## src/rtl/cache_pkg.sv

```systemverilog
// Shared types for the cache request front end: queued request record and FSM states.
package cache_pkg;
  localparam int WIDTH     = 8;
  localparam int RAM_DEPTH = 256;
  localparam int AW        = $clog2(RAM_DEPTH);

  typedef struct packed {
    logic           we;
    logic [AW-1:0]  addr;
    logic [WIDTH-1:0] data;
  } cache_req_t;

  typedef enum logic [1:0] {IDLE, ISSUE, WAIT, RESP} creq_state_t;
endpackage

```

## src/rtl/sync_fifo.sv

```systemverilog
// Single-clock FIFO of arbitrary element type; combinational head read, async reset.
module sync_fifo #(
  parameter type T     = logic,
  parameter int  DEPTH = 4
) (
  input  logic                   clk,
  input  logic                   rst,
  input  logic                   push,
  input  T                       din,
  input  logic                   pop,
  output T                       dout,
  output logic                   full,
  output logic                   empty,
  output logic [$clog2(DEPTH):0] count
);
  localparam int PW = $clog2(DEPTH);
  localparam logic [PW:0] FULL_CNT = (PW+1)'(DEPTH);

  T              mem [DEPTH];
  logic [PW-1:0] wr_ptr, rd_ptr;
  logic          push_ok, pop_ok;

  assign push_ok = push && !full;
  assign pop_ok  = pop && !empty;
  assign full    = (count == FULL_CNT);
  assign empty   = (count == '0);
  assign dout    = mem[rd_ptr];

  // Storage carries no reset; only the pointers and count define validity.
  always_ff @(posedge clk) begin
    if (push_ok) mem[wr_ptr] <= din;
  end

  always_ff @(posedge clk or posedge rst) begin
    if (rst) begin
      wr_ptr <= '0;
      rd_ptr <= '0;
      count  <= '0;
    end else begin
      if (push_ok) wr_ptr <= wr_ptr + 1'b1;
      if (pop_ok)  rd_ptr <= rd_ptr + 1'b1;
      case ({push_ok, pop_ok})
        2'b10:   count <= count + 1'b1;
        2'b01:   count <= count - 1'b1;
        default: count <= count;
      endcase
    end
  end
endmodule

```

## src/rtl/cache_req_queue.sv

```systemverilog
// uP-side request queue for the cache: buffers requests, issues one at a time,
// returns each result over valid/ready, and times out a silent cache.
module cache_req_queue #(
  parameter int WIDTH     = 8,
  parameter int RAM_DEPTH = 256,
  parameter int DEPTH     = 4,
  parameter int TIMEOUT   = 64
) (
  input  logic                         clk,
  input  logic                         rst,
  input  logic                         req_valid,
  output logic                         req_ready,
  input  logic                         req_we,
  input  logic [$clog2(RAM_DEPTH)-1:0] req_addr,
  input  logic [WIDTH-1:0]             req_data,
  output logic                         rsp_valid,
  input  logic                         rsp_ready,
  output logic                         rsp_we,
  output logic [WIDTH-1:0]             rsp_data,
  output logic                         rsp_err,
  output logic                         cache_we,
  output logic                         cache_re,
  output logic [$clog2(RAM_DEPTH)-1:0] cache_addr,
  output logic [WIDTH-1:0]             cache_data,
  input  logic                         cache_done,
  input  logic [WIDTH-1:0]             cache_rdata,
  output logic                         busy
);
  import cache_pkg::*;

  localparam int CW = $clog2(TIMEOUT+1);

  creq_state_t             state, state_nxt;
  cache_req_t              fifo_din, fifo_dout, cur, cur_nxt;
  logic                    fifo_pop, fifo_full, fifo_empty;
  logic [$clog2(DEPTH):0]  fifo_count;
  logic [CW-1:0]           tmo_cnt, tmo_nxt;
  logic                    we_nxt, re_nxt;
  logic                    rsp_valid_nxt, rsp_we_nxt, rsp_err_nxt;
  logic [WIDTH-1:0]        rsp_data_nxt;

  assign fifo_din  = '{we: req_we, addr: req_addr, data: req_data};
  assign req_ready = !fifo_full;

  sync_fifo #(.T(cache_req_t), .DEPTH(DEPTH)) u_fifo (
    .clk   (clk),
    .rst   (rst),
    .push  (req_valid),
    .din   (fifo_din),
    .pop   (fifo_pop),
    .dout  (fifo_dout),
    .full  (fifo_full),
    .empty (fifo_empty),
    .count (fifo_count)
  );

  // The issue register doubles as the held cache address/data.
  assign cache_addr = cur.addr;
  assign cache_data = cur.data;
  assign busy       = (state != IDLE) || (fifo_count != '0);

  always_comb begin
    state_nxt     = state;
    fifo_pop      = 1'b0;
    cur_nxt       = cur;
    tmo_nxt       = tmo_cnt;
    we_nxt        = 1'b0;
    re_nxt        = 1'b0;
    rsp_valid_nxt = rsp_valid;
    rsp_we_nxt    = rsp_we;
    rsp_data_nxt  = rsp_data;
    rsp_err_nxt   = rsp_err;
    case (state)
      IDLE: if (!fifo_empty) begin
        fifo_pop  = 1'b1;
        cur_nxt   = fifo_dout;
        state_nxt = ISSUE;
      end
      ISSUE: begin
        we_nxt    = cur.we;
        re_nxt    = !cur.we;
        tmo_nxt   = '0;
        state_nxt = WAIT;
      end
      WAIT: begin
        // done has priority over a coincident timeout expiry
        if (cache_done) begin
          rsp_valid_nxt = 1'b1;
          rsp_we_nxt    = cur.we;
          rsp_data_nxt  = cur.we ? '0 : cache_rdata;
          rsp_err_nxt   = 1'b0;
          state_nxt     = RESP;
        end else if (tmo_cnt == CW'(TIMEOUT-1)) begin
          rsp_valid_nxt = 1'b1;
          rsp_we_nxt    = cur.we;
          rsp_data_nxt  = '0;
          rsp_err_nxt   = 1'b1;
          state_nxt     = RESP;
        end else begin
          tmo_nxt = tmo_cnt + 1'b1;
        end
      end
      RESP: if (rsp_ready) begin
        rsp_valid_nxt = 1'b0;
        state_nxt     = IDLE;
      end
      default: state_nxt = IDLE;
    endcase
  end

  always_ff @(posedge clk or posedge rst) begin
    if (rst) begin
      state     <= IDLE;
      cur       <= '0;
      tmo_cnt   <= '0;
      cache_we  <= 1'b0;
      cache_re  <= 1'b0;
      rsp_valid <= 1'b0;
      rsp_we    <= 1'b0;
      rsp_data  <= '0;
      rsp_err   <= 1'b0;
    end else begin
      state     <= state_nxt;
      cur       <= cur_nxt;
      tmo_cnt   <= tmo_nxt;
      cache_we  <= we_nxt;
      cache_re  <= re_nxt;
      rsp_valid <= rsp_valid_nxt;
      rsp_we    <= rsp_we_nxt;
      rsp_data  <= rsp_data_nxt;
      rsp_err   <= rsp_err_nxt;
    end
  end
endmodule

```

## config.mk

```make
export PLATFORM = asap7
export DESIGN_NAME = cache_req_queue
export DESIGN_NICKNAME = d
export VERILOG_FILES = /design/src/rtl/cache_pkg.sv /design/src/rtl/sync_fifo.sv /design/src/rtl/cache_req_queue.sv
export SDC_FILE = /design/constraint.sdc
export NUM_CORES = 1
export LEC_CHECK = 0
export BUFFER_PORTS_ARGS = -buffer_cell BUFx4_ASAP7_75t_R
export CAP_MARGIN = 20
export CORE_MARGIN = 2.5
export CORE_UTILIZATION = 59
export CORNER = BC
export DETAILED_ROUTE_END_ITERATION = 16
export MAX_ROUTING_LAYER = M5
export PLACE_DENSITY = 0.92
export SETUP_SLACK_MARGIN = 5.0
export SYNTH_ARGS = -nofsm -noshare
export SYNTH_HDL_FRONTEND = slang
export SYNTH_SLANG_ARGS = --single-unit
export TNS_END_PERCENT = 30
```

## constraint.sdc

```tcl
# times in ps, capacitances in fF
create_clock -name clk -period 220 [get_ports clk]
set_input_delay 33 -clock clk [delete_from_list [all_inputs] [get_ports clk]]
set_output_delay 33 -clock clk [all_outputs]
set_load 1 [all_outputs]
```

==> summary.md, run 1 <==
| Metric | Value |
|---|---|
| Seq/Total Area, Yosys | 47.6% |
| Sw frac | 33.3% |
| Slew headroom | 68.0% |
| Leakage | 52.1 nW |
| WL/cell | 2.00 µm |
| Diode count | 0 |
| Synthesized area | 78.3 µm² |
| CP Class | flip-flop to primary output |
| Final Max Tran Viols | 0 |
| Final hold vios | 0 |
| Mapped Cells | 592 |
| Starting density of the core | 61.8% |
| Port buffer count | 60 |
| Clk slew on worst S/H paths | 11 ps |
| Highest clock rate | 4670 MHz |
| Die H | 16.5 µm |
| Largest net degree at the start of global routing | 47 |
| Setup violators final | 0 |
| Hpwl dp | 1100 µm |
| Comb power frac | 43.5% |
| CTS H-tree depth | 4 |
| Max VDD drop | 14,500 µV |
| DR iter-0 viols | 168 |
| XOR/XNOR Fraction of Synth Area | 1.02% |
| WP data arrival | 181 ps |
| M2 WL | 540 µm |
| Share of cells above drive strength 1 | 30.6% |
| Endpoint type of the worst setup path | primary output |
| Clock skew | 6.75 ps |
| M4 WL | 199 µm |
| DRC viols | 0 |
| Clock Path Buffers | 2 |
| Layout Utilization | 74.3% |
| Required time of the critical path | 187 ps |
| Share of power burned in registers | 36.1% |
| Layout Cells excl Fill | 811 |
| Synthesis Warnings | 1 |
| Unrepaired setup endpoints after global routing | yes |
| Outcome | completed |
| First-pass GRT wire length | 2560 µm |
| Post-layout min period | 214 ps |
| Post-Place Cells | 743 |
| Chip width | 16.5 µm |
| Root Driver | BUFx4 |
| CP startpoint kind | flip-flop |
| Vias in the first global route | 5,130 |
| Final Cycle Share | 97.4% |
| Total track usage | 9.46% |
| Gpl congestion | 0.607 |
| Total CTS buffers | 17 |
| Layout Nets | 746 |
| Drt pass-1 iters | 4 |
| Adder-Cell Fraction of Synth Area | 0% |
| Final ANT Viol Nets | 0 |
| Internal | 3.02 mW |
| Max cap viols | 0 |
| Worst-Skew Late Latency | 63 ps |
| DR vias/cell | 6.88 |
| Hold Path Class | primary input to flip-flop |
| Area delta synth->final | 20.3% |
| Clock share of power | 20.4% |
| GRT Residual Overflow | 0 |
| Crit-path max FO | 7 |
| CTS tree | done |
| CTS sink count | 114 |
| Yosys reg bits | 114 |
| Post-synthesis simple-gate area fraction | 20.4% |
| Compound-Gate Fraction of Synth Area | 20.2% |
| # IOs | 61 |
| Vias | 5,580 |
| Syn avg cell area | 0.132 µm² |
| NetSw | 1.50 mW |
| M3 WL | 827 µm |
| FP Rows | 41 |
| Largest family of logic cells by synthesized area | simple AND/OR/NAND/NOR gates |
| Die area | 273 µm² |
| Pwr Density | 48,000 nW/µm² |
| Core area | 127 µm² |
| Worst-Margin Slew | 103 ps |
| Detailed Route WL | 1620 µm |
| Distinct cells, synth | 33 |
-- layer usage --
layer | part of all wire, % | GRT usage, %
M2 | 33 | 15.1
M3 | 51 | 15.3
M4 | 12 | 2.75
M5 | 3.4 | 2.03
M6 | 0 | -
M7 | 0 | -
-- logic make-up after synthesis --
family          Yosys count
xor+xnor                  5
buf+inv                 144
other cells               1
flops                   114
simple gates            176
compound gates          152
-- stage by stage --
step	TNS [ps]	hold slack [ps]	total power [mW]	instance area, µm²	worst slack (ps)
finish	0	2.31	4.52	94.2	5.81
global route	-0.157	0.466	4.65	94.2	-0.157
CTS	0	0.692	4.48	93.3	6.79
detailed placement	0	39.6	3.54	86.2	21.1
global placement	0	39.3	3.50	86.2	27.2
floorplan	0	28.3	3.26	80.3	35.1
-- power by group through the flow --
stage / Clock (mW) / Sequential (mW) / Combinational, mW
final: 0.924 / 1.63 / 1.97
after global routing: 0.951 / 1.65 / 2.05
after CTS: 0.923 / 1.63 / 1.93
after detailed placement: 0 / 1.65 / 1.89
after global placement: 0 / 1.64 / 1.86
after floorplan: 0 / 1.62 / 1.63
-- cell type report --
class | instances | area [µm²]
Clock buffer | 27 | 4.83
Tie cell | 46 | 2.01
Tap cell | 82 | 2.39
Timing Repair Buffer | 114 | 10.6
Sequential cell | 114 | 37.3
Clock inverter | 5 | 0.306
Multi-Input combinational cell | 333 | 32.8
Fill cell | 494 | 32.5
Inverter | 90 | 3.94
-- placed cells by master (no fill, tap or decap), types with 35 or more instances in the layout --
| cell type | count |
|---|---|
| NOR2x1 | 39 |
| DFFASRHQNx1 | 46 |
| TIEHIx1 | 46 |
| BUFx2 | 35 |
| AO21x1 | 76 |
| DFFHQNx1 | 68 |
| INVx1 | 92 |
| AND3x1 | 47 |
| NAND2x1 | 45 |
| BUFx4 | 61 |
-- synthesized netlist by cell type --
master / number / area share [%]
NOR3x1: 1 / 0.20
AOI22x1: 1 / 0.19
BUFx2: 36 / 3.4
DFFASRHQNx1: 46 / 22
OR5x1: 2 / 0.30
NOR2x1: 40 / 4.5
BUFx4f: 4 / 0.60
AO22x2: 8 / 1.5
OA31x2: 1 / 0.28
NAND2x1: 46 / 5.1
OR2x2: 4 / 0.45
AND3x1: 47 / 5.3
OA211x2: 24 / 3.6
DFFHQNx1: 68 / 25
OAI22x1: 2 / 0.37
AOI21x1: 3 / 0.45
OA21x2: 24 / 3.1
XNOR2x2: 5 / 1.0
BUFx6f: 2 / 0.37
OAI21x1: 4 / 0.60
NAND2x2: 3 / 0.56
INVx1: 90 / 5.0
OR3x4: 1 / 0.17
AND4x1: 7 / 0.91
AND2x2: 5 / 0.56
TIEHIx1: 1 / 0.056
AO21x1: 76 / 8.5
OR3x1: 13 / 1.5
OR4x1: 5 / 0.65
BUFx3: 12 / 1.3
AO221x1: 9 / 1.7
AND3x2: 1 / 0.13
AND4x2: 1 / 0.15
-- what timing repair did --
| action | in CTS | in global routing |
|---|---|---|
| endpoints found under the hold margin | 45 | 4 |
| setup endpoints to repair | 2 | 2 |
| pin swaps | 0 | 3 |
| resized for setup | 0 | 3 |
| hold buffers | 27 | 4 |
| setup buffers | 1 | 4 |
-- worst max-delay path: stages, from the launching register on --
cell	delay [ps]
DFFASRHQNx1	57
NAND2x2	22
OR2x2	19
BUFx4	17
-- worst paths after layout --
kind | start | endpoint | slack, ps | depth (start not counted)
setup / recovery | u_fifo.count[0] | req_ready | 6 | 3
hold / removal | cache_rdata[7] | rsp_data[7] | 2 | 3
setup reg to reg | u_fifo.count[2] | u_fifo.mem[2][3] | 15 | 5
hold reg to reg | rsp_we | rsp_we | 40 | 1
max in group asynchronous | rst | tmo_cnt[2] | 185 | 3
min in group asynchronous | rst | cur[16] | 8 | 3
-- state kept, by name (all words and copies together) (netlist names), 2 cells and up --
register and count:
u_fifo.mem 68, cache_addr 8, cache_data 8, rsp_data 8, tmo_cnt 7, u_fifo.count 3, state 2, u_fifo.rd_ptr 2
u_fifo.wr_ptr 2
Power figures use the tool's default switching activity.
==> run 2, diff against run 1 <==
- RECOVER_POWER: unset -> 50
==> run 2 against run 1 <==
Against the previous run:
- critical path depth unchanged
- worst hold slack got worse by 0.64 ps
- flip-flop and latch count unchanged
- global-route usage unchanged
- register-to-register slack improved by 2 ps
- largest cell class unchanged
- largest power group unchanged
- highest routed layer unchanged
==> summary.md, run 2 (synthesized netlist as in run 1, its figures left out) <==
| Metric | Value |
|---|---|
| Port buffer count | 60 (unchanged) |
| Most frequent cells in the layout | INVx1, AO21x1, DFFHQNx1 |
| Unrepaired setup endpoints after global routing | yes |
| Share of power burned in registers | 36.0% (about the same) |
| Critical path's slowest cell | DFFASRHQNx1 |
| Layout Cells excl Fill | 811 (unchanged) |
| M3 WL | 829 µm (+0.24%) |
| WL/cell | 2.00 µm (-0.25%) |
| Clock skew | 8.08 ps (+1.33 ps) |
| Final hold vios | 0 (unchanged) |
| Storage cell area | 37.3 µm² (unchanged) |
| GRT Residual Overflow | 0 (unchanged) |
| Top delay family on crit path | flip-flops |
| Hold WS | 1.67 ps (-0.641 ps) |
| Core area | 127 µm² (unchanged) |
| Endpoint type of the worst setup path | primary output |
| Max reg flops | 68 (unchanged) |
| Final worst slack | 4.89 ps (-0.916 ps) |
| DRC viols | 0 (unchanged) |
| Layout Nets | 746 (unchanged) |
| Setup violators final | 0 (unchanged) |
| Commonest non-fill, non-tap cell in the layout | INVx1 |
| M4 WL | 198 µm (-0.50%) |
| Hold Startpoint | cache_rdata[7] |
| Required time of the critical path | 187 ps (about the same) |
| # IOs | 61 (unchanged) |
| Worst-Margin Slew | 146 ps (+43.4 ps) |
| Slew headroom | 54.4% (-14 points) |
| Share of cells above drive strength 1 | 30.6% (unchanged) |
| Layout Utilization | 74.3% (about the same) |
| M2 WL | 538 µm (-0.37%) |
| DR iter-0 viols | 187 (+11%) |
| Diode count | 0 (unchanged) |
| Internal | 3.02 mW (about the same) |
| Fillers | 494 (unchanged) |
| Worst r2r src | u_fifo.count[2] |
| CTS tree | done |
| Outcome | completed |
| Clock share of power | 20.5% (about the same) |
| CTS sink count | 114 (unchanged) |
| CTS H-tree depth | 4 (unchanged) |
| Clock Path Buffers | 2 (unchanged) |
| CP Class | flip-flop to primary output |
| Max VDD drop | 14,500 µV (-0.12%) |
| Gpl congestion | 0.607 (unchanged) |
| Setup crit start | u_fifo.count[0] |
| Total track usage | 9.46% (unchanged) |
| Pre-CTS setup slack | 21.1 ps (unchanged) |
| Crit-path max FO | 7 (unchanged) |
| Total CTS buffers | 17 (unchanged) |
| Worst path max stage delay | 57 ps (about the same) |
| Area delta synth->final | 20.3% (about the same) |
| Hpwl dp | 1100 µm (unchanged) |
| WP data arrival | 182 ps (about the same) |
| Detailed Route WL | 1620 µm (-0.25%) |
| Area of the multi-input gates | 32.8 µm² (unchanged) |
| NetSw | 1.51 mW (about the same) |
| Cell breakdown of the critical path | NAND2x2 -> OR2x2 -> BUFx4 |
| Clk slew on worst S/H paths | 11 ps (about the same) |
| Drt pass-1 iters | 2 (-2) |
| CP bufs+invs | 1 (unchanged) |
| First-pass GRT wire length | 2560 µm (unchanged) |
| Die H | 16.5 µm (unchanged) |
| Vias in the first global route | 5,130 (unchanged) |
| Largest net degree at the start of global routing | 47 (unchanged) |
| Post-layout min period | 215 ps (+0.916 ps) |
| Sw frac | 33.3% (about the same) |
| Chip width | 16.5 µm (unchanged) |
| Worst-Skew Late Latency | 65 ps (about the same) |
| Post-Place Cells | 743 (unchanged) |
| Max cap viols | 0 (unchanged) |
| Leakage | 52.1 nW (about the same) |
| Highest clock rate | 4650 MHz (-0.43%) |
| Comb power frac | 43.5% (about the same) |
| Final Max Tran Viols | 0 (unchanged) |
| DR vias/cell | 6.99 (+1.6%) |
| Pwr Density | 48,000 nW/µm² (about the same) |
| Setup TNS | 0 ps (unchanged) |
| Final ANT Viol Nets | 0 (unchanged) |
| Die area | 273 µm² (unchanged) |
| Largest reg by FF count | u_fifo.mem |
| Starting density of the core | 61.8% (unchanged) |
| CP startpoint kind | flip-flop |
| FP Rows | 41 (unchanged) |
| Hold Path Class | primary input to flip-flop |
| Vias | 5,672 (+1.6%) |
| Final Cycle Share | 97.8% (+0.42 points) |
| Root Driver | BUFx4 |
## run 2: layout make-up
cell class | count | share of cell area, %
repair buffers | 114 | 11.3
well taps | 82 | 2.54
clock inverters | 5 | 0.325
clock buffers | 27 | 5.12
inverters | 90 | 4.18
multi-input cells | 333 | 34.9
tie cells | 46 | 2.14
flip-flops and latches | 114 | 39.6
## run 2: routing by layer
metal	GRT usage [%]	vias to the layer above	share of wire [%]
M4	2.75	53	12
M3	15.3	462	51
M2	15.1	3012	33
M1	-	2145	-
M7	-	-	0
M5	2.03	0	3.3
M6	-	0	0
## run 2: power by group through the flow
stage	Combinational, mW	Clock [mW]	Sequential (mW)
final	1.97	0.926	1.63
after floorplan	1.63	0	1.62
after CTS	1.93	0.923	1.63
after detailed placement	1.89	0	1.65
after global routing	2.05	0.951	1.65
after global placement	1.86	0	1.64
## run 2: worst min-delay path, delay by kind of cell
| family | cells | cell delay, ps |
|---|---|---|
| compound gates | 1 | 14 |
| buf+inv | 2 | 27 |
## run 2: final timing paths
path	slack [ps]	cells after the start	endpoint
max	5	3	req_ready
min	2	3	rsp_data[7]
max reg2reg	18	5	u_fifo.mem[2][3]
min reg2reg	40	1	rsp_we
max in group asynchronous	167	3	tmo_cnt[2]
min in group asynchronous	22	3	cache_addr[3]
## run 2: through the flow
step | cell area, µm² | power [mW]
after detailed placement | 86.2 | 3.54
final | 94.2 | 4.52
after CTS | 93.3 | 4.48
after floorplan | 80.3 | 3.26
after global routing | 94.2 | 4.65
after global placement | 86.2 | 3.50
## run 2: what timing repair did
| action | 4_1_cts | 5_1_grt |
|---|---|---|
| pin swaps | 0 | 3 |
| setup endpoints to repair | 2 | 2 |
| hold buffers | 27 | 4 |
| hold endpoints to repair | 45 | 4 |
| setup buffers | 1 | 4 |
| gates resized for setup | 0 | 3 |
==> run 3, diff against run 2 <==
- CELL_PAD_IN_SITES_DETAIL_PLACEMENT: unset -> 1
- CELL_PAD_IN_SITES_GLOBAL_PLACEMENT: unset -> 1
- CORE_UTILIZATION: 59 -> 47
- RECOVER_POWER: 50 -> 100
- SKIP_CTS_REPAIR_TIMING: unset -> 1
==> run 3 against run 2 <==
Against the previous run:
- clock skew is 4.1 ps lower
- flip-flop and latch count stayed put
- total power is 1.5% lower
- via count is 2.7% lower
- register-to-register slack worse by 10 ps
- worst setup slack better by 2.4 ps
- non-clock buffer count is 2 higher
- worst hold slack better by 2.5 ps
- first-iteration DRC count is 1.6% higher
- fmax is 1.1% higher
- combinational power is 3% lower
- largest cell class unchanged
==> summary.md, run 3 (synthesized netlist as in run 1, its figures left out) <==
| Metric | Value |
|---|---|
| Required time of the critical path | 276 ps (+89 ps) |
| CP dominant cell by count | BUFx2 |
| Chip width | 17.9 µm (+8.4%) |
| CP startpoint kind | flip-flop |
| Internal | 2.95 mW (-2.1%) |
| Crit-path max FO | 24 (+17) |
| Final Cycle Share | 96.7% (-1.1 points) |
| # IOs | 61 (unchanged) |
| Share of cells above drive strength 1 | 30.1% (-0.49 points) |
| Hpwl dp | 1220 µm (+11%) |
| Vias | 5,519 (-2.7%) |
| Commonest non-fill, non-tap cell in the layout | INVx1 |
| Hold WS | 4.14 ps (+2.48 ps) |
| Final hold vios | 0 (unchanged) |
| WP data arrival | 268 ps (+86 ps) |
| Area delta synth->final | 19.9% |
| Port buffer count | 60 (unchanged) |
| WL/cell | 2.14 µm (+7.3%) |
| Die area | 321 µm² (+17%) |
| Area of the multi-input gates | 32.5 µm² (-0.89%) |
| M3 WL | 922 µm (+11%) |
| Final ANT Viol Nets | 0 (unchanged) |
| First-pass GRT wire length | 2750 µm (+7.5%) |
| Setup violators final | 0 (unchanged) |
| NetSw | 1.50 mW (-0.40%) |
| Root Driver | BUFx4 |
| Most frequent cells in the layout | INVx1, AO21x1, DFFHQNx1 |
| Layout Utilization | 57.6% (-17 points) |
| Final Max Tran Viols | 0 (unchanged) |
| Worst r2r src | u_fifo.count[1] |
| Top delay family on crit path | buffers and inverters |
| Max VDD drop | 9580 µV (-34%) |
| CTS tree | done |
| Gpl congestion | 0.596 (-1.9%) |
| M4 WL | 146 µm (-26%) |
| Clock Path Buffers | 2 (unchanged) |
| R2R Setup Slk | 7 ps (-10 ps) |
| Reg2reg end | u_fifo.mem[3][14] |
| Die H | 17.9 µm (+8.4%) |
| Sw frac | 33.7% (+0.38 points) |
| Highest clock rate | 4700 MHz (+1.1%) |
| Worst path max stage delay | 59 ps (+2 ps) |
| Vias in the first global route | 5,312 (+3.5%) |
| Worst path depth | 6 (+3) |
| Leakage | 51.1 nW (-1.9%) |
| Largest reg by FF count | u_fifo.mem |
| Setup TNS | 0 ps (unchanged) |
| Detailed Route WL | 1770 µm (+9.2%) |
| Drt pass-1 iters | 4 (+2) |
| CP bufs+invs | 2 (+1) |
| Endpoint type of the worst setup path | flip-flop |
| CTS H-tree depth | 4 (unchanged) |
| Largest net degree at the start of global routing | 42 (-11%) |
| Fillers | 1,177 (+140%) |
| Share of power burned in registers | 36.6% (+0.6 points) |
| Pwr Density | 47,400 nW/µm² (-1.2%) |
| Slew headroom | 64.7% (+10 points) |
| Critical path's slowest cell | DFFASRHQNx1 |
| Worst setup endpoint | u_fifo.mem[3][14] |
| Max cap viols | 0 (unchanged) |
| Total CTS buffers | 17 (unchanged) |
| DRC viols | 0 (unchanged) |
| GRT Residual Overflow | 0 (unchanged) |
| Starting density of the core | 48.0% (-14 points) |
| M2 WL | 647 µm (+20%) |
| Outcome | completed |
| Post-layout min period | 213 ps (-2.42 ps) |
| Cell breakdown of the critical path | NAND2x2 -> BUFx2 -> OA211x2 -> BUFx2 -> NOR2x1 -> AO21x1 |
| R2R cell count | 6 (+1) |
| DR iter-0 viols | 190 (+1.6%) |
| DR vias/cell | 6.69 (-4.3%) |
| FP Rows | 47 (+15%) |
| Comb power frac | 43.2% (-0.3 points) |
| CP Class | flip-flop to flip-flop |
| Clock share of power | 20.2% (-0.3 points) |
| Setup crit start | u_fifo.count[1] |
| Worst-Skew Late Latency | 62 ps (-3 ps) |
| Clock skew | 4.00 ps (-4.08 ps) |
| Max reg flops | 68 (unchanged) |
| Total track usage | 8.64% (-0.82 points) |
| Layout Nets | 748 (+0.27%) |
| Hold Path Class | primary input to flip-flop |
| Clk slew on worst S/H paths | 10 ps (about the same) |
| Core area | 163 µm² (+29%) |
| Storage cell area | 37.3 µm² (unchanged) |
| Diode count | 0 (unchanged) |
| Unrepaired setup endpoints after global routing | yes |
| Worst-Margin Slew | 113 ps (-32.9 ps) |
| CTS sink count | 114 (unchanged) |
## run 3: cell types whose count changed in the layout (fill, tap and decap cells not counted), moves of 2 or more
cell    delta
AO22x1     +5
BUFx4f     +6
INVx1      -2
BUFx2     +12
BUFx6f     -3
BUFx3      -8
BUFx12     -3
AO22x2     -5
## run 3: power groups by stage
| stage | clock, mW | sequential (mW) | combinational (mW) |
|---|---|---|---|
| after floorplan | 0 | 1.62 | 1.63 |
| after global placement | 0 | 1.64 | 1.85 |
| after detailed placement | 0 | 1.65 | 1.89 |
| after CTS | 0.905 | 1.64 | 1.91 |
| after global routing | 0.933 | 1.65 | 2.01 |
| final | 0.901 | 1.63 | 1.92 |
## run 3: how the worst min path moves through the flow
stage	from	cells after the start	end	slack [ps]
CTS	rsp_ready	2	state[1]	-17
global placement	rsp_we	1	rsp_we	39
floorplan	rsp_ready	1	state[1]	28
global route	cache_done	3	rsp_we	1
detailed placement	rsp_we	1	rsp_we	40
finish	cache_done	3	rsp_we	4
## run 3: final cells by class
cell class | count | share of cell area (%)
Clock buffer | 30 | 5.17
Clock inverter | 2 | 0.155
Inverter | 90 | 4.19
Multi-Input combinational cell | 333 | 34.7
Sequential cell | 114 | 39.7
Tap cell | 94 | 2.92
Tie cell | 46 | 2.14
Timing Repair Buffer | 116 | 11.1
## run 3: through the flow
step,worst slack (ps),std cells,total power [mW],instance area [µm²]
6_report,7.31,825,4.45,93.9
3_3_place_gp,23.9,753,3.49,86.3
5_1_grt,2.15,825,4.60,93.9
2_1_floorplan,35.1,637,3.26,80.3
4_1_cts,2.90,785,4.45,91.3
3_5_place_dp,17.8,753,3.54,86.3
## run 3: tightest hold or removal path: stages
cell	delay (ps)
BUFx4	17
OA211x2	20
AOI21x1	6
## run 3: layer usage
| metal | global-route usage, % | vias up | share of wire [%] |
|---|---|---|---|
| M7 | - | - | 0 |
| M6 | - | 0 | 0 |
| M5 | 2.30 | 0 | 3.0 |
| M4 | 2.18 | 56 | 8.3 |
| M3 | 13.8 | 312 | 52 |
| M2 | 13.8 | 3002 | 37 |
| M1 | - | 2149 | - |
